This design was run with a modified .lib file in place of the original IHP SG13G2 PDK's. Gate delays, capacitances and power were changed (see the excerpt below), so these are not the results of the original IHP SG13G2. The PDK's .lef, .gds and wire RC files are unchanged.

===== src/rtl/rf_seq_pkg.sv =====
// rf_seq_pkg: shared constants, types and the per-cycle control decode for the
// register-file micro-sequencer (rf_control_sequencer).
package rf_seq_pkg;

  // Opcodes carried in Instr[15:12]; 8-15 are illegal.
  localparam logic [3:0] OPC_NOP = 4'd0;
  localparam logic [3:0] OPC_INC = 4'd1;
  localparam logic [3:0] OPC_DEC = 4'd2;
  localparam logic [3:0] OPC_CLR = 4'd3;
  localparam logic [3:0] OPC_LDI = 4'd4;
  localparam logic [3:0] OPC_MOV = 4'd5;
  localparam logic [3:0] OPC_ADD = 4'd6;
  localparam logic [3:0] OPC_SUB = 4'd7;

  // Register-file function codes.
  localparam logic [2:0] FS_DEC  = 3'b000;
  localparam logic [2:0] FS_INC  = 3'b001;
  localparam logic [2:0] FS_LOAD = 3'b010;
  localparam logic [2:0] FS_CLR  = 3'b011;

  // ALU function codes.
  localparam logic [3:0] ALU_PASSA = 4'b0000;
  localparam logic [3:0] ALU_ADD   = 4'b0100;
  localparam logic [3:0] ALU_SUB   = 4'b0110;

  // Sequencer state encoding.
  localparam logic [1:0] ST_IDLE = 2'd0;
  localparam logic [1:0] ST_T0   = 2'd1;
  localparam logic [1:0] ST_T1   = 2'd2;

  // Everything the sequencer drives in one cycle, before the destination
  // index is expanded into the active-low RegSel/ScrSel enables.
  typedef struct packed {
    logic [2:0] out_a;
    logic [2:0] out_b;
    logic [2:0] fun_sel;
    logic [3:0] alu_fun;
    logic       mux_sel;
    logic       done;
    logic       wr_en;
    logic [2:0] dst;
  } ctrl_t;

  localparam ctrl_t CTRL_IDLE = '0;

  // Register-to-register ops read in T0 and write in T1.
  function automatic logic is_two_cycle(input logic [3:0] opc);
    return (opc == OPC_MOV) || (opc == OPC_ADD) || (opc == OPC_SUB);
  endfunction

  // ALU read-side controls shared by T0 and T1 of a two-cycle op. MOV only
  // reads port A, so port B stays at its idle value.
  function automatic ctrl_t read_selects(input ctrl_t base, input logic [15:0] ir);
    ctrl_t c;
    c       = base;
    c.out_a = ir[8:6];
    case (ir[15:12])
      OPC_ADD: begin
        c.out_b   = ir[5:3];
        c.alu_fun = ALU_ADD;
      end
      OPC_SUB: begin
        c.out_b   = ir[5:3];
        c.alu_fun = ALU_SUB;
      end
      default: c.alu_fun = ALU_PASSA;
    endcase
    return c;
  endfunction

  // Control word for a given sequencer state and instruction register.
  // trap_en selects whether illegal opcodes trap silently or act as NOP.
  function automatic ctrl_t decode_ctrl(input logic [1:0]  state,
                                        input logic [15:0] ir,
                                        input logic        trap_en);
    ctrl_t      c;
    logic [3:0] opc;
    opc   = ir[15:12];
    c     = CTRL_IDLE;
    c.dst = ir[11:9];
    case (state)
      ST_T0: begin
        case (opc)
          OPC_NOP: c.done = 1'b1;
          OPC_INC: begin
            c.wr_en   = 1'b1;
            c.fun_sel = FS_INC;
            c.done    = 1'b1;
          end
          OPC_DEC: begin
            c.wr_en   = 1'b1;
            c.fun_sel = FS_DEC;
            c.done    = 1'b1;
          end
          OPC_CLR: begin
            c.wr_en   = 1'b1;
            c.fun_sel = FS_CLR;
            c.done    = 1'b1;
          end
          OPC_LDI: begin
            c.wr_en   = 1'b1;
            c.fun_sel = FS_LOAD;
            c.mux_sel = 1'b1;
            c.done    = 1'b1;
          end
          OPC_MOV, OPC_ADD, OPC_SUB: c = read_selects(c, ir);
          // Illegal opcodes: a silent trap, or a plain NOP with its Done pulse.
          default: c.done = ~trap_en;
        endcase
      end
      ST_T1: begin
        if (is_two_cycle(opc)) begin
          c         = read_selects(c, ir);
          c.wr_en   = 1'b1;
          c.fun_sel = FS_LOAD;
          c.mux_sel = 1'b0;
          c.done    = 1'b1;
        end
      end
      default: c = CTRL_IDLE;
    endcase
    return c;
  endfunction

endpackage


===== src/rtl/rf_control_sequencer_dst_decode.sv =====
// rf_dst_decode: expands a 3-bit destination index into the register file's
// active-low one-hot enables. dst 0-3 -> R1-R4 (RegSel bit 3-dst),
// dst 4-7 -> S1-S4 (ScrSel bit 7-dst). No enable is low unless wr_en is set.
module rf_dst_decode
  import rf_seq_pkg::*;
(
  input  logic [2:0] dst,
  input  logic       wr_en,
  output logic [3:0] reg_sel,
  output logic [3:0] scr_sel
);

  logic [3:0] onehot;

  // Bit 3 is the first register of each bank, so the index counts down from the MSB.
  assign onehot = 4'b1000 >> dst[1:0];

  // Route the one-hot to whichever bank dst[2] selects; the other bank stays idle.
  always_comb begin
    // NOTE: both outputs get a default before any branch so no path leaves them unassigned (no latch).
    reg_sel = 4'b1111;
    scr_sel = 4'b1111;
    if (wr_en) begin
      if (dst[2]) scr_sel = ~onehot;
      else        reg_sel = ~onehot;
    end
  end

endmodule


===== src/rtl/rf_control_sequencer.sv =====
// rf_control_sequencer: micro-sequencer feeding the 8-entry register file
// (R1-R4, S1-S4) and the ALU. Accepts one 16-bit instruction at a time over
// InstrValid/InstrReady and runs it for one (T0) or two (T0, T1) cycles.
// All outputs except InstrReady are flops loaded with the decode of the
// next state and next instruction register, so Instr/InstrValid never reach
// an output combinationally.
// Build option: define RF_SEQ_TRAP_EN to make opcodes 8-15 set a sticky
// Illegal flag (no write, no Done, input blocked until Reset); otherwise they
// execute as NOP and Illegal is tied low.
module rf_control_sequencer
  import rf_seq_pkg::*;
#(
  parameter int IMM_W = 8
) (
  input  logic        Clock,
  input  logic        Reset,
  input  logic        InstrValid,
  input  logic [15:0] Instr,
  output logic        InstrReady,
  output logic [2:0]  OutASel,
  output logic [2:0]  OutBSel,
  output logic [2:0]  FunSel,
  output logic [3:0]  RegSel,
  output logic [3:0]  ScrSel,
  output logic [3:0]  AluFunSel,
  output logic        MuxSel,
  output logic [15:0] Imm,
  output logic        Done,
  output logic        Illegal
);

`ifdef RF_SEQ_TRAP_EN
  localparam logic TRAP_EN = 1'b1;
`else
  localparam logic TRAP_EN = 1'b0;
`endif

  logic [1:0]  state;
  logic [1:0]  state_nxt;
  logic [15:0] ir;
  logic [15:0] ir_nxt;
  logic        accept;
  logic        illegal_q;
  ctrl_t       ctrl_nxt;
  logic [3:0]  reg_sel_nxt;
  logic [3:0]  scr_sel_nxt;

  // Ready depends only on registered state: idle and not trapped.
  assign InstrReady = (state == ST_IDLE) && !illegal_q;
  assign accept     = InstrValid && InstrReady;
  assign Illegal    = illegal_q;

  // Next state and next instruction register.
  always_comb begin
    state_nxt = state;
    ir_nxt    = ir;
    case (state)
      ST_IDLE: begin
        if (accept) begin
          state_nxt = ST_T0;
          ir_nxt    = Instr;
        end
      end
      ST_T0:   state_nxt = is_two_cycle(ir[15:12]) ? ST_T1 : ST_IDLE;
      ST_T1:   state_nxt = ST_IDLE;
      default: state_nxt = ST_IDLE;
    endcase
  end

  // Control word for the cycle about to start; registered below.
  assign ctrl_nxt = decode_ctrl(state_nxt, ir_nxt, TRAP_EN);

  rf_dst_decode u_dst_decode (
    .dst     (ctrl_nxt.dst),
    .wr_en   (ctrl_nxt.wr_en),
    .reg_sel (reg_sel_nxt),
    .scr_sel (scr_sel_nxt)
  );

  // State, IR, Imm and output registers; Reset aborts any instruction in flight.
  always_ff @(posedge Clock) begin
    // NOTE: sequential state uses non-blocking assignments so every flop samples pre-edge values.
    if (Reset) begin
      state     <= ST_IDLE;
      ir        <= '0;
      Imm       <= '0;
      OutASel   <= '0;
      OutBSel   <= '0;
      FunSel    <= '0;
      AluFunSel <= '0;
      MuxSel    <= 1'b0;
      Done      <= 1'b0;
      RegSel    <= 4'b1111;
      ScrSel    <= 4'b1111;
    end else begin
      state     <= state_nxt;
      ir        <= ir_nxt;
      if (accept) Imm <= {{(16 - IMM_W){1'b0}}, Instr[IMM_W-1:0]};
      OutASel   <= ctrl_nxt.out_a;
      OutBSel   <= ctrl_nxt.out_b;
      FunSel    <= ctrl_nxt.fun_sel;
      AluFunSel <= ctrl_nxt.alu_fun;
      MuxSel    <= ctrl_nxt.mux_sel;
      Done      <= ctrl_nxt.done;
      RegSel    <= reg_sel_nxt;
      ScrSel    <= scr_sel_nxt;
    end
  end

`ifdef RF_SEQ_TRAP_EN
  // Sticky trap flag: set as an illegal instruction leaves T0, cleared only by Reset.
  always_ff @(posedge Clock) begin
    if (Reset)                                illegal_q <= 1'b0;
    else if ((state == ST_T0) && ir[15])      illegal_q <= 1'b1;
  end
`else
  assign illegal_q = 1'b0;
`endif

endmodule


===== config.mk =====
export PLATFORM = ihp-sg13g2
export DESIGN_NAME = rf_control_sequencer
export DESIGN_NICKNAME = d
export VERILOG_FILES = /design/src/rtl/rf_seq_pkg.sv /design/src/rtl/rf_control_sequencer_dst_decode.sv /design/src/rtl/rf_control_sequencer.sv
export SDC_FILE = /design/constraint.sdc
export NUM_CORES = 1
export LEC_CHECK = 0
export BUFFER_PORTS_ARGS = -buffer_cell sg13g2_buf_2
export CAP_MARGIN = 30
export CORE_UTILIZATION = 50
export CTS_CLUSTER_SIZE = 8
export DETAILED_ROUTE_END_ITERATION = 8
export GPL_TIMING_DRIVEN = 0
export LIB_FILES = /design/modified/sg13g2_stdcell_typ_1p20V_25C.lib
export PLACE_DENSITY = 0.81
export SYNTH_ARGS = -nofsm -noshare
export SYNTH_HDL_FRONTEND = slang
export SYNTH_HIERARCHICAL = 1
export SYNTH_SLANG_ARGS = --single-unit
export TNS_END_PERCENT = 20

===== constraint.sdc =====
create_clock -name Clock -period 4.6 [get_ports Clock]
set_input_delay 0 -clock Clock [delete_from_list [all_inputs] [get_ports Clock]]
set_output_delay 0 -clock Clock [all_outputs]
set_load 0.005 [all_outputs]

===== ihp-sg13g2_excerpts/config.mk =====
# From ihp-sg13g2/config.mk (excerpt)
# A value set with ?= is a default, which the design's own settings replace.
export DONT_USE_CELLS += \
sg13g2_lgcp_1 \
sg13g2_sighold \
sg13g2_slgcp_1 \
sg13g2_dfrbp_2
export CORE_MARGIN ?= 17.5
export PLACE_DENSITY ?= 0.65
export MIN_ROUTING_LAYER    ?= Metal2
export MAX_ROUTING_LAYER    ?= Metal5

===== ihp-sg13g2_excerpts/tech.lef =====
# From ihp-sg13g2/lef/sg13g2_tech.lef (excerpt)
LAYER Metal1
  TYPE ROUTING ;
  DIRECTION HORIZONTAL ;
  PITCH 0.42 ;
  WIDTH 0.16 ;
END Metal1
LAYER Metal2
  TYPE ROUTING ;
  DIRECTION VERTICAL ;
  PITCH 0.48 ;
  WIDTH 0.20 ;
END Metal2
LAYER Metal3
  TYPE ROUTING ;
  DIRECTION HORIZONTAL ;
  PITCH 0.42 ;
  WIDTH 0.20 ;
END Metal3
LAYER Metal4
  TYPE ROUTING ;
  DIRECTION VERTICAL ;
  PITCH 0.48 ;
  WIDTH 0.20 ;
END Metal4
LAYER Metal5
  TYPE ROUTING ;
  DIRECTION HORIZONTAL ;
  PITCH 0.42 ;
  WIDTH 0.20 ;
END Metal5
# From ihp-sg13g2/lef/sg13g2_stdcell.lef (excerpt)
SITE CoreSite
  CLASS CORE ;
  SIZE 0.48 BY 3.78 ;
END CoreSite

===== ihp-sg13g2_excerpts/setRC.tcl =====
# From ihp-sg13g2/setRC.tcl (excerpt)
# kohm/um and pF/um, for estimates until the routed wires are extracted.
set_layer_rc -layer Metal2 -resistance 2.53519E-03 -capacitance 1.69121E-04
set_layer_rc -layer Metal3 -resistance 1.54329E-03 -capacitance 1.82832E-04
set_layer_rc -layer Metal4 -resistance 6.31424E-04 -capacitance 1.66454E-04
set_layer_rc -layer Metal5 -resistance 6.84051E-04 -capacitance 8.57431E-05
set_wire_rc -signal -resistance 2.07259E-03 -capacitance 1.73072E-04
set_wire_rc -clock -resistance 2.48603E-03 -capacitance 1.44812E-04

===== ihp-sg13g2_excerpts/modified/cells.lib =====
/* modified .lib: these are not the original PDK's values */
/* Excerpt of the modified library that the flow read. Cells: for some kinds of gate, the type with
   the most total area after synthesis of the first run. Some cells of the worst setup path after
   synthesis of the first run are included. Some of that path's arcs have their delay table, with
   only the index points near the path's slews and loads. Where several tables fit an arc's edges,
   the slowest sets its delay; tables that set no delay on this path are left out. Further tables
   are examples, with their first few index points only. Everything else is left out. */
/* /design/modified/sg13g2_stdcell_typ_1p20V_25C.lib (modified) */
library (sg13g2_stdcell_typ_1p20V_25C) {
  delay_model : table_lookup;
  capacitive_load_unit (1,pf);
  leakage_power_unit : "1pW";
  time_unit : "1ns";
  voltage_unit : "1V";
  nom_voltage : 1.2;
  power_lut_template (POWER_7x7ds1) {
    variable_1 : input_transition_time;
    variable_2 : total_output_net_capacitance;
  }
  lu_table_template (TIMING_DELAY_7x7ds1) {
    variable_1 : input_net_transition;
    variable_2 : total_output_net_capacitance;
  }
  power_lut_template (passive_POWER_7x1ds1) {
    variable_1 : input_transition_time;
  }
  cell (sg13g2_a21oi_1) {
    area : 9.072;
    cell_leakage_power : 97.3055;
    pin (Y) {
      direction : "output";
      function : "!((A1*A2)+B1)";
      timing () {
        related_pin : "A1";
        timing_sense : negative_unate;
        timing_type : combinational;
        cell_rise (TIMING_DELAY_7x7ds1) {
          index_1 ("0.0186, 0.0966");
          index_2 ("0.001, 0.0234");
          values ( \
            "0.0623906, 0.237675", \
            "0.0966216, 0.280845" \
          );
        }
      }
      internal_power () {
        related_pin : "B1";
        rise_power (POWER_7x7ds1) {
          index_1 ("0.0186, 0.0966");
          index_2 ("0.001, 0.0234");
          values ( \
            "0.00240321, 0.0028827", \
            "0.00233951, 0.00261601" \
          );
        }
      }
    }
    pin (A1) {
      direction : "input";
      capacitance : 0.00244128;
    }
    pin (A2) {
      direction : "input";
      capacitance : 0.00247009;
    }
    pin (B1) {
      direction : "input";
      capacitance : 0.00233141;
    }
  }
  cell (sg13g2_and3_1) {
    area : 12.7008;
    cell_leakage_power : 165.728;
    pin (X) {
      direction : "output";
      function : "(A*B*C)";
      timing () {
        related_pin : "A";
        timing_sense : positive_unate;
        timing_type : combinational;
        cell_rise (TIMING_DELAY_7x7ds1) {
          index_1 ("0.0186, 0.0966, 0.174");
          index_2 ("0.001, 0.0234");
          values ( \
            "0.0979914, 0.180404", \
            "0.132653, 0.215622", \
            "0.157885, 0.242527" \
          );
        }
      }
    }
    pin (A) {
      direction : "input";
      capacitance : 0.00266251;
    }
    pin (B) {
      direction : "input";
      capacitance : 0.00264013;
    }
    pin (C) {
      direction : "input";
      capacitance : 0.0026486;
    }
  }
  cell (sg13g2_buf_1) {
    area : 7.2576;
    cell_leakage_power : 115.833;
    pin (X) {
      direction : "output";
      function : "A";
    }
    pin (A) {
      direction : "input";
      capacitance : 0.00235393;
    }
  }
  cell (sg13g2_buf_2) {
    area : 9.072;
    pin (X) {
      direction : "output";
      function : "A";
      timing () {
        related_pin : "A";
        timing_sense : positive_unate;
        timing_type : combinational;
        cell_rise (TIMING_DELAY_7x7ds1) {
          index_1 ("0.0966, 0.174");
          index_2 ("0.001, 0.0468, 0.078");
          values ( \
            "0.176731, 0.311326, 0.393952", \
            "0.222515, 0.359911, 0.442663" \
          );
        }
      }
    }
    pin (A) {
      direction : "input";
      capacitance : 0.00272403;
    }
  }
  cell (sg13g2_dfrbpq_1) {
    area : 48.9888;
    cell_leakage_power : 622.83;
    pin (Q) {
      direction : "output";
      function : "IQ";
      timing () {
        related_pin : "CLK";
        timing_sense : non_unate;
        timing_type : rising_edge;
        cell_fall (TIMING_DELAY_7x7ds1) {
          index_1 ("0.0186, 0.0966");
          index_2 ("0.001, 0.0234");
          values ( \
            "0.171256, 0.232121", \
            "0.213002, 0.274007" \
          );
        }
      }
    }
    pin (CLK) {
      direction : "input";
      capacitance : 0.00252041;
      internal_power () {
        rise_power (passive_POWER_7x1ds1) {
          index_1 ("0.0186, 0.0966");
          values ( \
            "0.013698, 0.013219" \
          );
        }
      }
    }
    pin (D) {
      direction : "input";
      capacitance : 0.00129185;
    }
    pin (RESET_B) {
      direction : "input";
      capacitance : 0.00462886;
    }
    ff (IQ,IQN) {
      clear : "RESET_B'";
      clocked_on : "CLK";
      next_state : "D";
    }
  }
  cell (sg13g2_inv_1) {
    area : 5.4432;
    cell_leakage_power : 81.9042;
    pin (Y) {
      direction : "output";
      function : "!(A)";
      timing () {
        related_pin : "A";
        timing_sense : negative_unate;
        timing_type : combinational;
        cell_rise (TIMING_DELAY_7x7ds1) {
          index_1 ("0.0186, 0.0966");
          index_2 ("0.001, 0.0234, 0.039");
          values ( \
            "0.0316696, 0.130741, 0.197331", \
            "0.0613434, 0.196164, 0.265407" \
          );
        }
      }
    }
    pin (A) {
      direction : "input";
      capacitance : 0.00275275;
    }
  }
  cell (sg13g2_mux2_1) {
    area : 18.144;
    cell_leakage_power : 238.949;
    pin (X) {
      direction : "output";
      function : "(!S*A0)+(S*A1)";
      timing () {
        related_pin : "A0";
        timing_sense : positive_unate;
        timing_type : combinational;
        cell_rise (TIMING_DELAY_7x7ds1) {
          index_1 ("0.0186, 0.0966");
          index_2 ("0.001, 0.0234, 0.039");
          values ( \
            "0.142305, 0.26951, 0.349466", \
            "0.206274, 0.334077, 0.414208" \
          );
        }
      }
    }
    pin (A0) {
      direction : "input";
      capacitance : 0.00205761;
    }
    pin (A1) {
      direction : "input";
      capacitance : 0.00213461;
    }
    pin (S) {
      direction : "input";
      capacitance : 0.00373723;
    }
  }
  cell (sg13g2_nand2_1) {
    area : 7.2576;
    cell_leakage_power : 125.118;
    pin (Y) {
      direction : "output";
      function : "!(A*B)";
      timing () {
        related_pin : "B";
        timing_sense : negative_unate;
        timing_type : combinational;
        cell_fall (TIMING_DELAY_7x7ds1) {
          index_1 ("0.0966, 0.174");
          index_2 ("0.001, 0.0234, 0.039");
          values ( \
            "0.0781997, 0.216229, 0.300682", \
            "0.0969023, 0.25723, 0.345843" \
          );
        }
      }
      internal_power () {
        related_pin : "B";
        rise_power (POWER_7x7ds1) {
          index_1 ("0.0186, 0.0966");
          index_2 ("0.001, 0.0234");
          values ( \
            "0.0017647, 0.00189817", \
            "0.00162669, 0.00177502" \
          );
        }
      }
    }
    pin (A) {
      direction : "input";
      capacitance : 0.00242418;
    }
    pin (B) {
      direction : "input";
      capacitance : 0.00250162;
    }
  }
  cell (sg13g2_nor2_1) {
    area : 7.2576;
    cell_leakage_power : 77.9481;
    pin (Y) {
      direction : "output";
      function : "!(A+B)";
    }
    pin (A) {
      direction : "input";
      capacitance : 0.00261498;
    }
    pin (B) {
      direction : "input";
      capacitance : 0.00251039;
    }
  }
  cell (sg13g2_nor2b_1) {
    area : 9.072;
    pin (Y) {
      direction : "output";
      function : "!(A+!B_N)";
      timing () {
        related_pin : "B_N";
        timing_sense : positive_unate;
        timing_type : combinational;
        cell_rise (TIMING_DELAY_7x7ds1) {
          index_1 ("0.174, 0.3294");
          index_2 ("0.001, 0.0234");
          values ( \
            "0.177785, 0.362216", \
            "0.220724, 0.40627" \
          );
        }
      }
    }
    pin (A) {
      direction : "input";
      capacitance : 0.00251419;
    }
    pin (B_N) {
      direction : "input";
      capacitance : 0.0019487;
    }
  }
  cell (sg13g2_o21ai_1) {
    area : 9.072;
    cell_leakage_power : 125.374;
    pin (Y) {
      direction : "output";
      function : "!((A1+A2)*B1)";
      timing () {
        related_pin : "B1";
        timing_sense : negative_unate;
        timing_type : combinational;
        when : "(!A1 * A2)";
        cell_rise (TIMING_DELAY_7x7ds1) {
          index_1 ("0.0186, 0.0966, 0.174");
          index_2 ("0.001, 0.0234");
          values ( \
            "0.0411517, 0.163065", \
            "0.0784874, 0.231192", \
            "0.0981443, 0.288017" \
          );
        }
      }
    }
    pin (A1) {
      direction : "input";
      capacitance : 0.00289953;
    }
    pin (A2) {
      direction : "input";
      capacitance : 0.00287292;
    }
    pin (B1) {
      direction : "input";
      capacitance : 0.00276028;
    }
  }
  cell (sg13g2_or2_1) {
    area : 9.072;
    cell_leakage_power : 82.7244;
    pin (X) {
      direction : "output";
      function : "(A+B)";
      timing () {
        related_pin : "B";
        timing_sense : positive_unate;
        timing_type : combinational;
        cell_fall (TIMING_DELAY_7x7ds1) {
          index_1 ("0.0966, 0.174");
          index_2 ("0.001, 0.0234");
          values ( \
            "0.2041, 0.317664", \
            "0.243316, 0.359501" \
          );
        }
      }
    }
    pin (A) {
      direction : "input";
      capacitance : 0.00204906;
    }
    pin (B) {
      direction : "input";
      capacitance : 0.00190661;
    }
  }
  cell (sg13g2_tiehi) {
    area : 7.2576;
    cell_leakage_power : 42.3883;
    pin (L_HI) {
      direction : "output";
      function : "1";
    }
  }
  cell (sg13g2_xor2_1) {
    area : 14.5152;
    cell_leakage_power : 186.665;
    pin (X) {
      direction : "output";
      function : "(A^B)";
      timing () {
        related_pin : "A";
        timing_sense : non_unate;
        timing_type : combinational;
        cell_rise (TIMING_DELAY_7x7ds1) {
          index_1 ("0.0186, 0.0966");
          index_2 ("0.001, 0.0234, 0.039");
          values ( \
            "0.101009, 0.327947, 0.483377", \
            "0.150224, 0.384879, 0.540814" \
          );
        }
      }
    }
    pin (A) {
      direction : "input";
      capacitance : 0.00476857;
    }
    pin (B) {
      direction : "input";
      capacitance : 0.00426256;
    }
  }
}

Results with the modified .lib:
The excerpt's cells in the synthesized netlist of the first run.
Cells by type: dfrbpq_1 (count 43, area of all instances 2106.5 um^2); nand2_1 (count 28, area of all instances 203.2 um^2); a21oi_1 (count 22, area of all instances 199.6 um^2); buf_1 (count 15, area of all instances 108.9 um^2); o21ai_1 (count 11, area of all instances 99.8 um^2); or2_1 (count 11, area of all instances 99.8 um^2); and3_1 (count 4, area of all instances 50.8 um^2); nor2_1 (count 6, area of all instances 43.5 um^2); nor2b_1 (count 4, area of all instances 36.3 um^2); inv_1 (count 6, area of all instances 32.7 um^2); buf_2 (count 2, area of all instances 18.1 um^2); mux2_1 (count 1, area of all instances 18.1 um^2); xor2_1 (count 1, area of all instances 14.5 um^2); tiehi (count 1, area of all instances 7.3 um^2); other types (14) (count 37, area of all instances 391.9 um^2); total (count 192, area of all instances 3431.0 um^2).

Cell delays on the worst setup path before layout of the first run. Ideal clock, no wire load.

Kind: register to register. Launch clock arrival: 0.0000 ns.

Arc by arc: dfrbpq_1 (pins CLK to Q, edges rise to fall, input transition 0.0000 ns, output load 0.0116 pF, cell delay 0.1901 ns, arrival at the output 0.1901 ns); nand2b_1 (pins A_N to Y, edges fall to fall, input transition 0.0498 ns, output load 0.0037 pF, cell delay 0.1141 ns, arrival at the output 0.3042 ns); buf_4 (pins A to X, edges fall to fall, input transition 0.0495 ns, output load 0.0215 pF, cell delay 0.1732 ns, arrival at the output 0.4774 ns); nor2_1 (pins B to Y, edges fall to rise, input transition 0.0610 ns, output load 0.0065 pF, cell delay 0.1152 ns, arrival at the output 0.5926 ns); buf_2 (pins A to X, edges rise to rise, input transition 0.1106 ns, output load 0.0258 pF, cell delay 0.2582 ns, arrival at the output 0.8508 ns); nand2_1 (pins B to Y, edges rise to fall, input transition 0.1240 ns, output load 0.0052 pF, cell delay 0.1118 ns, arrival at the output 0.9626 ns); o21ai_1 (pins B1 to Y, edges fall to rise, input transition 0.0695 ns, output load 0.0124 pF, cell delay 0.1375 ns, arrival at the output 1.1001 ns); nor2b_1 (pins B_N to Y, edges rise to rise, input transition 0.2974 ns, output load 0.0052 pF, cell delay 0.2467 ns, arrival at the output 1.3468 ns); nand3_1 (pins C to Y, edges rise to fall, input transition 0.1148 ns, output load 0.0019 pF, cell delay 0.1211 ns, arrival at the output 1.4679 ns); or2_1 (pins B to X, edges fall to fall, input transition 0.1195 ns, output load 0.0013 pF, cell delay 0.2172 ns, arrival at the output 1.6851 ns).

Arrival: 1.6851 ns. Data required time: 4.4597 ns. Slack: 2.7746 ns.

Results with the modified .lib:
==> metrics.txt, run 1 <==
outcome=finished, final reports clean; # fillers=307; critical path peak fanout=8; final HPWL from detailed placement=5.417 mm; DR vias/cell=about 5; n_taps=0; Reg clk slew, reported paths=0.09 ns; register area share after synthesis=61.40%; Final GP Congestion=just over 0.5; Slew Viols, Final=0; R2R Path Start=state[0]$_SDFF_PP0_; largest cells by area after synthesis=dfrbpq_1 (61%), nand2_1 (5.9%), a21oi_1 (5.8%), buf_1 (3.2%), nand3_1 (3.2%); 1st-iter DRT viols=80; Net Sw Frac=13.78%; Leak=roughly 120 nW; Area Growth Syn to Fin=40.72%; initial core utilization=between 50% and 60%; WS Path Type=reg2reg; grt ovf=0; Least-Margin Pin Slew=0.4752 ns; WL per Instance=21.15 um; internal power=~0.00073 W; xor and xnor area share after synthesis=0.4231%; max-fanout violation count=0; CTS Buffer Depth=2; Data required, critical path=4.96 ns; Hold Crit Class=reg2reg; crit start category=flip-flop; worst rel slew slack=81.05%; fin crit period=2.779 ns; Via Count=1657; global-route wire length before repair=11.12 mm; Synth Register Bits=43; n_diodes=0; Reg power frac=74.3%; Chip Height=117.8 um; antenna-violating nets left=0; dpl ws=1.908 ns; syn_area_per_cell=17.87 um^2; Clock power frac=19.0%; main combinational cell family by area after synthesis=simple AND/OR/NAND/NOR gates; Routed WL=7.084 mm; vias in the first global route=~1.7k; mux contribution to synthesized area=0.5288%; Die Area=13890 um^2; Worst Setup SP=state[0]$_SDFF_PP0_; Syn. warnings=4; Core ar.=6554 um^2; total CTS buffers=9; Setup TNS=0 ns; Hold Crit Start=Imm[2]$_SDFFE_PP0P_; number of remaining DRC errors=0; Max Cap Viol=0; Reg2Reg Setup Slack=roughly 1.8 ns; Synth top area share=61.40%; GRT Total Usage=7.426%; Logic pwr share=under 10%; Syn Inst Count=192; Compound-Gate Fraction of Synth Area=under 10%; Layout Skew=approximately 0.016 ns; placement row count=21; clock root buffer=buf_4; Ports=60; final setup vio count=0; Synth cell types=28; R2R Path End=MuxSel$_SDFF_PP0_; IO Port Bufs=47; Power per Cell Area=174.9 nW/um^2; Worst Hold Path EP=Imm[2]$_SDFFE_PP0P_; worst hold path depth=2; simple-gate share of the synthesized area=22.37%; CP peak stage delay=roughly 0.84 ns; worst ir drop on vdd=1.587 mV; H-tree lvl count=3; final count of hold timing violations=0; most used cell, CP=buf_1; CP arrival=3.14 ns; leading area contributor after synthesis=dfrbpq_1; worst r2r path cells=7; post-cts repair resize count=0; total iterations of the first detailed-routing run=4; CTS tree=done; switching pwr=0.0001164 W; share of cells above drive strength 1=20.60%; fmax=359.8 MHz; Tcrit/Tclk final=60.42%; Critical Path End Type=flip-flop; worst skew pair latency=0.50 ns; die width=roughly 120 um; largest net degree at the start of global routing=9; worst-path cell chain=nor2_2 > nand2_2 > buf_1 > buf_2 > buf_1 > nor4_1 > dlygate4sd3_1; crit path max-delay cell type=dlygate4sd3_1; Clock Sinks=43; initial antenna violation count=0; Mapped Area=3431 um^2; final layout net count=351; RSZ-0062 raised after global routing=false; crit path setup slack, layout=1.821 ns
[metal layers]
metal	wire length (um)	track usage, %	vias up	part of all wire (%)
Metal5	0	0	-	0
Metal4	243	0	0	3.4
Metal3	2856	10.44	47	40
Metal2	3984	20.57	710	56
Metal1	-	-	900	-
[sequential cells by signal (all words and copies together) (netlist names)]
| name | flops |
|---|---|
| AluFunSel | 2 |
| Done | 1 |
| FunSel | 2 |
| Imm | 8 |
| MuxSel | 1 |
| OutASel | 3 |
| OutBSel | 3 |
| RegSel | 4 |
| ScrSel | 4 |
| ir | 13 |
| state | 2 |
[kinds of logic (layout without fill, tap and decap cells)]
kind of cell    count (synthesis)  count (layout)
other cells                     2              55
flops                          43              43
buf+inv                        25             115
mux                             1               1
xor+xnor                        1               1
simple gates                   86              86
compound gates                 34              34
[power by group through the flow]
stage	Sequential, W	Clock, W	Combinational [W]
6_report	0.000627	0.000161	0.0000568
3_5_place_dp	0.000642	0	0.0000457
4_1_cts	0.000627	0.000161	0.0000550
5_1_grt	0.000626	0.000179	0.0000639
2_1_floorplan	0.000642	0	0.0000267
3_3_place_gp	0.000642	0	0.0000426
[Yosys cell counts]
library cell / number
nand2b_1: 3
dfrbpq_1: 43
nor2b_1: 4
nand2_1: 28
nand3_1: 12
o21ai_1: 11
nor2b_2: 2
a21oi_1: 22
nand4_1: 5
buf_4: 1
nor3_1: 1
xor2_1: 1
nand2_2: 1
nor4_1: 2
nor2_2: 1
buf_1: 15
and4_1: 2
a21o_1: 1
mux2_1: 1
and2_1: 4
buf_8: 1
or2_1: 11
tielo: 1
and3_1: 4
inv_1: 6
buf_2: 2
nor2_1: 6
tiehi: 1
[stage by stage]
stage / std cells / hold WS (ns) / utilization, % / instance area [um^2] / total power [W]
CTS: 335 / 0.3732 / 73.67 / 4828 / 0.0008436
global placement: 292 / 0.2572 / 64.73 / 4242 / 0.0006844
finish: 335 / 0.3694 / 73.67 / 4828 / 0.0008447
floorplan: 245 / 0.07359 / - / 3816 / 0.0006684
global route: 335 / 0.3947 / 73.67 / 4828 / 0.0008693
detailed placement: 299 / 0.2660 / 65.50 / 4293 / 0.0006880
[critical path, delay by kind of cell, from the launching register on]
| kind | cells | cell delay (ns) |
|---|---|---|
| buffers and inverters | 4 | 1.82 |
| flip-flops | 1 | 0.25 |
| AND/OR/NAND/NOR | 3 | 0.58 |
[cell type report]
class,instances,area (um^2),area share (%)
Inverter,6,32.66,0.6764
Sequential cell,43,2107,43.63
Buffer,19,165.1,3.420
Timing Repair Buffer,76,836.4,17.32
Multi-Input combinational cell,122,1112,23.04
Clock buffer,14,176.0,3.645
Tie cell,55,399.2,8.268
[layout by cell type, fill, tap and decap left out, drive strengths merged, types with 3 or more instances in the layout]
master,instances
nand2,29
tielo,12
dfrbpq,43
tiehi,43
and3,4
o21ai,11
nand3,12
nand4,5
or2,11
and2,4
inv,6
buf,87
a21oi,22
dlygate4sd3,22
nor2,7
nor2b,6
nand2b,3
[repair_timing]
action,CTS,global route
endpoints found under the hold margin,32,0
hold buffers,22,0
setup buffers,0,0
[how the worst max path moves through the flow]
stage                           end  slack, ns
2_1_floorplan  ScrSel[1]$_SDFF_PP1_       2.77
4_1_cts           MuxSel$_SDFF_PP0_       1.82
6_report          MuxSel$_SDFF_PP0_       1.82
5_1_grt        ScrSel[2]$_SDFF_PP1_       1.61
3_5_place_dp   ScrSel[1]$_SDFF_PP1_       1.91
3_3_place_gp   ScrSel[1]$_SDFF_PP1_       2.42
Power figures use the tool's default switching activity.
==> run 2, diff against run 1 <==
==> constraint.sdc (replaced) <==
create_clock -name Clock -period 2.7 [get_ports Clock]
set_input_delay 0 -clock Clock [delete_from_list [all_inputs] [get_ports Clock]]
set_output_delay 0 -clock Clock [all_outputs]
set_load 0.005 [all_outputs]
Results with the modified .lib:
==> run 2 against run 1 <==
Utilization is 0.19 points higher. Total power is 70% higher. Final cell count is 0.60% higher. Non-clock buffer count is 2 higher. Die area stayed put. Hold slack hardly changed.
==> metrics.txt, run 2 (synthesis gave the netlist of run 1 again) <==
hold_ws=0.3695 ns; Layout Skew=~0.016 ns; R2R Path Start=state[1]$_SDFF_PP0_; Chip Height=117.8 um; total iterations of the first detailed-routing run=4; global-route wire length before repair=11.05 mm; endpoint of the most critical setup path=ScrSel[0]$_SDFF_PP1_; CTS Buffer Depth=2; crit start category=flip-flop; worst r2r path cells=8; Max Cap Viol=0; outcome=finished, final reports clean; Worst Setup SP=state[1]$_SDFF_PP0_; worst ir drop on vdd=3.284 mV; R2R Path End=ScrSel[0]$_SDFF_PP1_; Tcrit/Tclk final=96.12%; Routed WL=7.167 mm; multi-input logic area=1116 um^2; final count of hold timing violations=0; Core ar.=around 6600 um^2; worst rel slew slack=81.12%; total CTS buffers=9; Inst Count DP=~300; Leak=between 100 and 150 nW; dpl ws=between 0.007 and 0.008 ns; Hold Crit Class=reg2reg; commonest non-fill, non-tap cell in the layout=buf_2; Slew Viols, Final=0; most used cell, CP=nand4_1; fin crit period=2.595 ns; number of remaining DRC errors=0; DR vias/cell=slightly below 5; Ports=60; final setup vio count=0; Data required, critical path=between 3 and 4 ns; CP peak stage delay=between 0.5 and 0.6 ns; WL per Instance=about 21 um; Reg2Reg Setup Slack=0.10 ns; Power per Cell Area=about 300 nW/um^2; max reg flops=13; Die Area=13890 um^2; antenna-violating nets left=0; CP arrival=between 2 and 3 ns; largest register by flop count=ir; fmax=around 390 MHz; 1st-iter DRT viols=70; Via Count=1648; crit path max-delay cell type=o21ai_1; vias in the first global route=1706; worst skew pair latency=0.50 ns; Clock Sinks=43; crit path setup slack, layout=0.1048 ns; share of cells above drive strength 1=around a fifth; # fillers=a little over 300; Placed Area=around 4300 um^2; Reg clk slew, reported paths=approximately 0.08 ns; most frequent cells in the layout=buf_2 (56), dfrbpq_1 (43), tiehi (43); H-tree lvl count=3; final HPWL from detailed placement=5.417 mm; RSZ-0062 raised after global routing=true; Critical Path End Type=flip-flop; Layout Cells excl Fill=337; critical path peak fanout=8; placement row count=21; Top Registers=ir (13), Imm (8); initial antenna violation count=0; clock root buffer=buf_4; initial core utilization=52.35%; grt ovf=0; CTS tree=done; final instance area=just under 5000 um^2; Final GP Congestion=roughly 0.50; largest net degree at the start of global routing=9; GRT Total Usage=around 7.4%; Area Growth Syn to Fin=41.09%; WS Path Type=reg2reg; max-fanout violation count=0; n_diodes=0; final layout net count=353; Overall Power=0.001440 W; die width=117.8 um; Storage cell area=2107 um^2; worst-path cell chain=buf_8 > buf_2 > nor2b_2 > nand4_1 > o21ai_1 > buf_1 > nand4_1 > or2_1; IO Port Bufs=between 40 and 50; n_taps=0; Least-Margin Pin Slew=0.4734 ns
-- run 2: cell types whose count changed in the layout (fill, tap and decap cells not counted) --
| cell | delta |
|---|---|
| nor2b_1 | -1 |
| buf_2 | +2 |
| nor2b_2 | +1 |
| buf_1 | +1 |
| dlygate4sd3_1 | -1 |
-- run 2: final cells by class --
class,instances,area share (%)
Sequential cell,43,43.52
Tie cell,55,8.246
Buffer,19,3.411
Inverter,6,0.6747
Multi-Input combinational cell,122,23.05
Timing Repair Buffer,78,17.47
Clock buffer,14,3.636
-- run 2: repair_timing --
item | CTS | global route
resized for setup | 1 | 2
hold endpoints to repair | 32 | 0
setup buffers | 0 | 3
gates cloned | 0 | 0
pin swaps | 0 | 3
hold buffers | 21 | 0
endpoints found under the setup margin | 1 | 5
-- run 2: per-layer routing --
layer / share of wire (%) / routed length [um] / GRT usage [%]
Metal5: 0 / 0 / 0
Metal4: 2.7 / 196 / 0
Metal3: 40 / 2879 / 10.39
Metal2: 57 / 4090 / 20.51
-- run 2: report_power, final --
part	switching (W)	internal [W]
logic	0.0000528	0.0000455
clock network	0.000140	0.000133
registers	0.00000558	0.00106
total	0.000199	0.00124
-- run 2: how the worst min path moves through the flow --
| stage | start | to | cells past startpoint |
|---|---|---|---|
| after CTS | Imm[2]$_SDFFE_PP0P_ | Imm[2]$_SDFFE_PP0P_ | 2 |
| final | Imm[2]$_SDFFE_PP0P_ | Imm[2]$_SDFFE_PP0P_ | 2 |
| after global placement | Instr[0] | Imm[0]$_SDFFE_PP0P_ | 3 |
| after detailed placement | Instr[1] | Imm[1]$_SDFFE_PP0P_ | 3 |
| after floorplan | Reset | ir[3]$_SDFF_PP0_ | 1 |
| after global routing | ir[9]$_SDFF_PP0_ | ir[9]$_SDFF_PP0_ | 2 |
-- run 2: stage by stage --
stage	utilization [%]	setup TNS [ns]
final	73.86	0
after CTS	73.45	0
after floorplan	-	0
after global placement	64.73	0
after detailed placement	65.50	0
after global routing	73.86	-0.04402
-- run 2: worst max-delay path, delay by kind of cell, from the launching register on --
family	cells	cell delay [ns]
DFF	1	0.25
AOI/OAI and AO/OA	1	0.52
and+or+nand+nor	4	0.95
buffers and inverters	3	0.74
==> run 3, diff against run 2 <==
--- a/config.mk
+++ b/config.mk
@@ -5,6 +5,7 @@
 export SDC_FILE = /design/constraint.sdc
 export NUM_CORES = 1
 export LEC_CHECK = 0
+export ABC_AREA = 1
 export BUFFER_PORTS_ARGS = -buffer_cell sg13g2_buf_2
 export CAP_MARGIN = 30
 export CORE_UTILIZATION = 50
@@ -13,6 +14,7 @@
 export GPL_TIMING_DRIVEN = 0
 export LIB_FILES = /design/modified/sg13g2_stdcell_typ_1p20V_25C.lib
 export PLACE_DENSITY = 0.81
+export REMOVE_ABC_BUFFERS = 1
 export SYNTH_ARGS = -nofsm -noshare
 export SYNTH_HDL_FRONTEND = slang
 export SYNTH_HIERARCHICAL = 1
Results with the modified .lib:
==> run 3 against run 2 <==
Utilization is 3.5 points lower. Sequential share of layout area is 2.2 points higher. Via count is 10% lower. Global-route usage is 0.86 points lower. Combinational power is 3.2% lower. Routed wire length is 14% lower. Flip-flop and latch count stayed put. Critical path type is now in2reg. Final cell count is 3.0% lower. Clock-buffer cell count stayed put. Final area is 4.8% lower. Hold slack worse by 0.34 ns. Critical endpoint is now RegSel[3]$_SDFF_PP1_. Synthesized cell count is 6.3% higher.
==> metrics.txt, run 3 <==
leading area contributor after synthesis=dfrbpq_1; n_taps=0; total CTS buffers=9; 1st-iter DRT viols=68; DR vias/cell=4.523; final count of hold timing violations=0; most frequent cell after synthesis=dfrbpq_1; IO Port Bufs=between 40 and 50; Syn. warnings=4; Slew Viols, Final=0; Clock Sinks=43; CP arrival=2.69 ns; max reg flops=13; crit start category=primary input; Via Count=1479; initial antenna violation count=0; final HPWL from detailed placement=4.821 mm; max-fanout violation count=0; Core ar.=between 6000 and 7000 um^2; worst rel slew slack=between 80% and 90%; mux contribution to synthesized area=0%; xor and xnor area share after synthesis=0%; largest cells by area after synthesis=dfrbpq_1 (61%), nand2_1 (7.0%), a21oi_1 (4.5%), nor2_1 (3.4%), nand2b_1 (2.9%); share of cells above drive strength 1=between 20% and 30%; Critical Path End Type=flip-flop; Ports=60; outcome=finished, final reports clean; CTS Buffer Depth=2; Max Cap Viol=0; register area share after synthesis=61.20%; final setup vio count=0; Power per Cell Area=310.9 nW/um^2; routed wl Metal3=2.410 mm; clock root buffer=buf_4; crit path buf inv count=5; die width=118.0 um; Least-Margin Pin Slew=0.4222 ns; global-route wire length before repair=9.640 mm; Area Growth Syn to Fin=33.90%; H-tree lvl count=3; worst ir drop on vdd=~5.8 mV; Leak=roughly 130 nW; RSZ-0062 raised after global routing=false; main combinational cell family by area after synthesis=simple AND/OR/NAND/NOR gates; Layout Skew=about 0.008 ns; Compound-Gate Fraction of Synth Area=just under 7%; largest net degree at the start of global routing=9; Data required, critical path=between 3 and 4 ns; critical path peak fanout=8; Top Family by Delay on Critical Path=buffers and inverters; n_diodes=0; fmax=424.4 MHz; Setup TNS=0 ns; Metal4 wire length=~200 um; WS Path Type=in2reg; Overall Power=0.001433 W; vias in the first global route=1526; post-CTS setup buffer count=0; total iterations of the first detailed-routing run=4; WL per Instance=18.83 um; most frequent cells in the layout=buf_2 (52), dfrbpq_1 (43), tiehi (43); final layout net count=343; Top Registers=ir (13), Imm (8); simple-gate share of the synthesized area=between 20% and 30%; antenna-violating nets left=0; worst skew pair latency=0.47 ns; Chip Height=about 120 um; Synth cell types=23; commonest non-fill, non-tap cell in the layout=buf_2; wl on Metal2=3.548 mm; initial core utilization=52.52%; GRT Total Usage=6.535%; Synth top area share=61.20%; Hold Crit Class=in2reg; worst-path cell chain=dlygate4sd3_1 > buf_2 > nand2_2 > buf_1 > buf_1 > nand2_1 > nand2_1 > nand3_1 > nand2_1 > nand2b_1 > inv_2 > nor2_2 > nand2_1 > nand2b_1; # fillers=307; largest register by flop count=ir; fin crit period=~2.4 ns; Synth top cells by count=dfrbpq_1 (43), nand2_1 (33), a21oi_1 (17), inv_1 (17), nor2_1 (16); Mapped Area=between 3000 and 4000 um^2; Final GP Congestion=roughly 0.52; Layout Utilization=70.32%; grt ovf=0; CP peak stage delay=~0.7 ns; most used cell, CP=nand2_1; Routed WL=6.159 mm; Synth Register Bits=43; crit path max-delay cell type=dlygate4sd3_1; Die Area=13920 um^2; Reg clk slew, reported paths=roughly 0.080 ns; CTS tree=done; most common flop cell mapped by yosys=dfrbpq_1; hold_ws=~0.027 ns; Syn Inst Count=204; syn_area_per_cell=16.87 um^2; placement row count=21; number of remaining DRC errors=0; Tcrit/Tclk final=87.28%
run 3: cell count changes in the layout (fill, tap and decap cells not counted), sizes merged, moves of 7 or more:
| cell | delta |
|---|---|
| buf | -19 |
| inv | +15 |
| nor2 | +14 |
| or2 | -11 |
| nand2b | +8 |
| nand2 | +7 |
run 3: per-stage QoR:
step | setup slack, ns | cell area, um^2 | std cells
final | 0.3435 | 4609 | 327
after global routing | 0.1560 | 4609 | 327
after CTS | 0.3951 | 4609 | 327
after detailed placement | 0.4300 | 4155 | 296
after global placement | 0.6082 | 4082 | 286
after floorplan | 0.9972 | 3656 | 239
run 3: layout make-up:
type                            instances  area (um^2)  area share [%]
Clock buffer                           14        176.0           3.819
Inverter                               21        121.6           2.638
Multi-Input combinational cell        120         1029           22.32
Sequential cell                        43         2107           45.71
Tie cell                               55        399.2           8.661
Timing Repair Buffer                   74        776.6           16.85
run 3: power by group:
| part | internal, W | switching [W] | total, W |
|---|---|---|---|
| Clock | 0.000133 | 0.000133 | 0.000266 |
| Combinational | 0.0000417 | 0.0000534 | 0.0000952 |
| Sequential | 0.00107 | 0.00000480 | 0.00107 |
| Total | 0.00124 | 0.000191 | 0.00143 |
run 3: cell families after synthesis:
group	after synthesis
DFF	43
other	2
AOI/OAI and AO/OA	25
buffers and inverters	39
and+or+nand+nor	95
run 3: per-layer routing:
metal / vias to the layer above / part of all wire, % / global-route usage (%)
Metal1: 845 / - / -
Metal2: 606 / 58 / 18.18
Metal3: 28 / 39 / 8.817
Metal4: 0 / 3.2 / 0.4101
Metal5: - / 0 / 0
run 3: path summary, 6_finish.rpt:
| path | start | end | slack (ns) | depth (start not counted) |
|---|---|---|---|---|
| setup reg to reg | state[0]$_SDFF_PP0_ | RegSel[3]$_SDFF_PP1_ | 0.38 | 13 |
| hold reg to reg | Imm[1]$_SDFFE_PP0P_ | Imm[1]$_SDFFE_PP0P_ | 0.37 | 2 |
| setup / recovery | InstrValid | RegSel[3]$_SDFF_PP1_ | 0.34 | 14 |
| hold / removal | Instr[15] | MuxSel$_SDFF_PP0_ | 0.03 | 6 |
run 3: worst register-to-register path: stages, from the launching register on:
cell and delay [ns]:
dfrbpq_1 0.23, nor2_2 0.15, nand2_2 0.12, buf_1 0.26, buf_1 0.34, nand2_1 0.09
nand2_1 0.15, nand2_1 0.14, nand4_1 0.14, nand2b_1 0.13, inv_2 0.06, nor2_2 0.13
nand2_1 0.09, nand2b_1 0.14
run 3: what timing repair did:
action                                 4_1_cts  5_1_grt
resized for setup                            0        0
hold buffers                                17        0
endpoints found under the hold margin       27        0
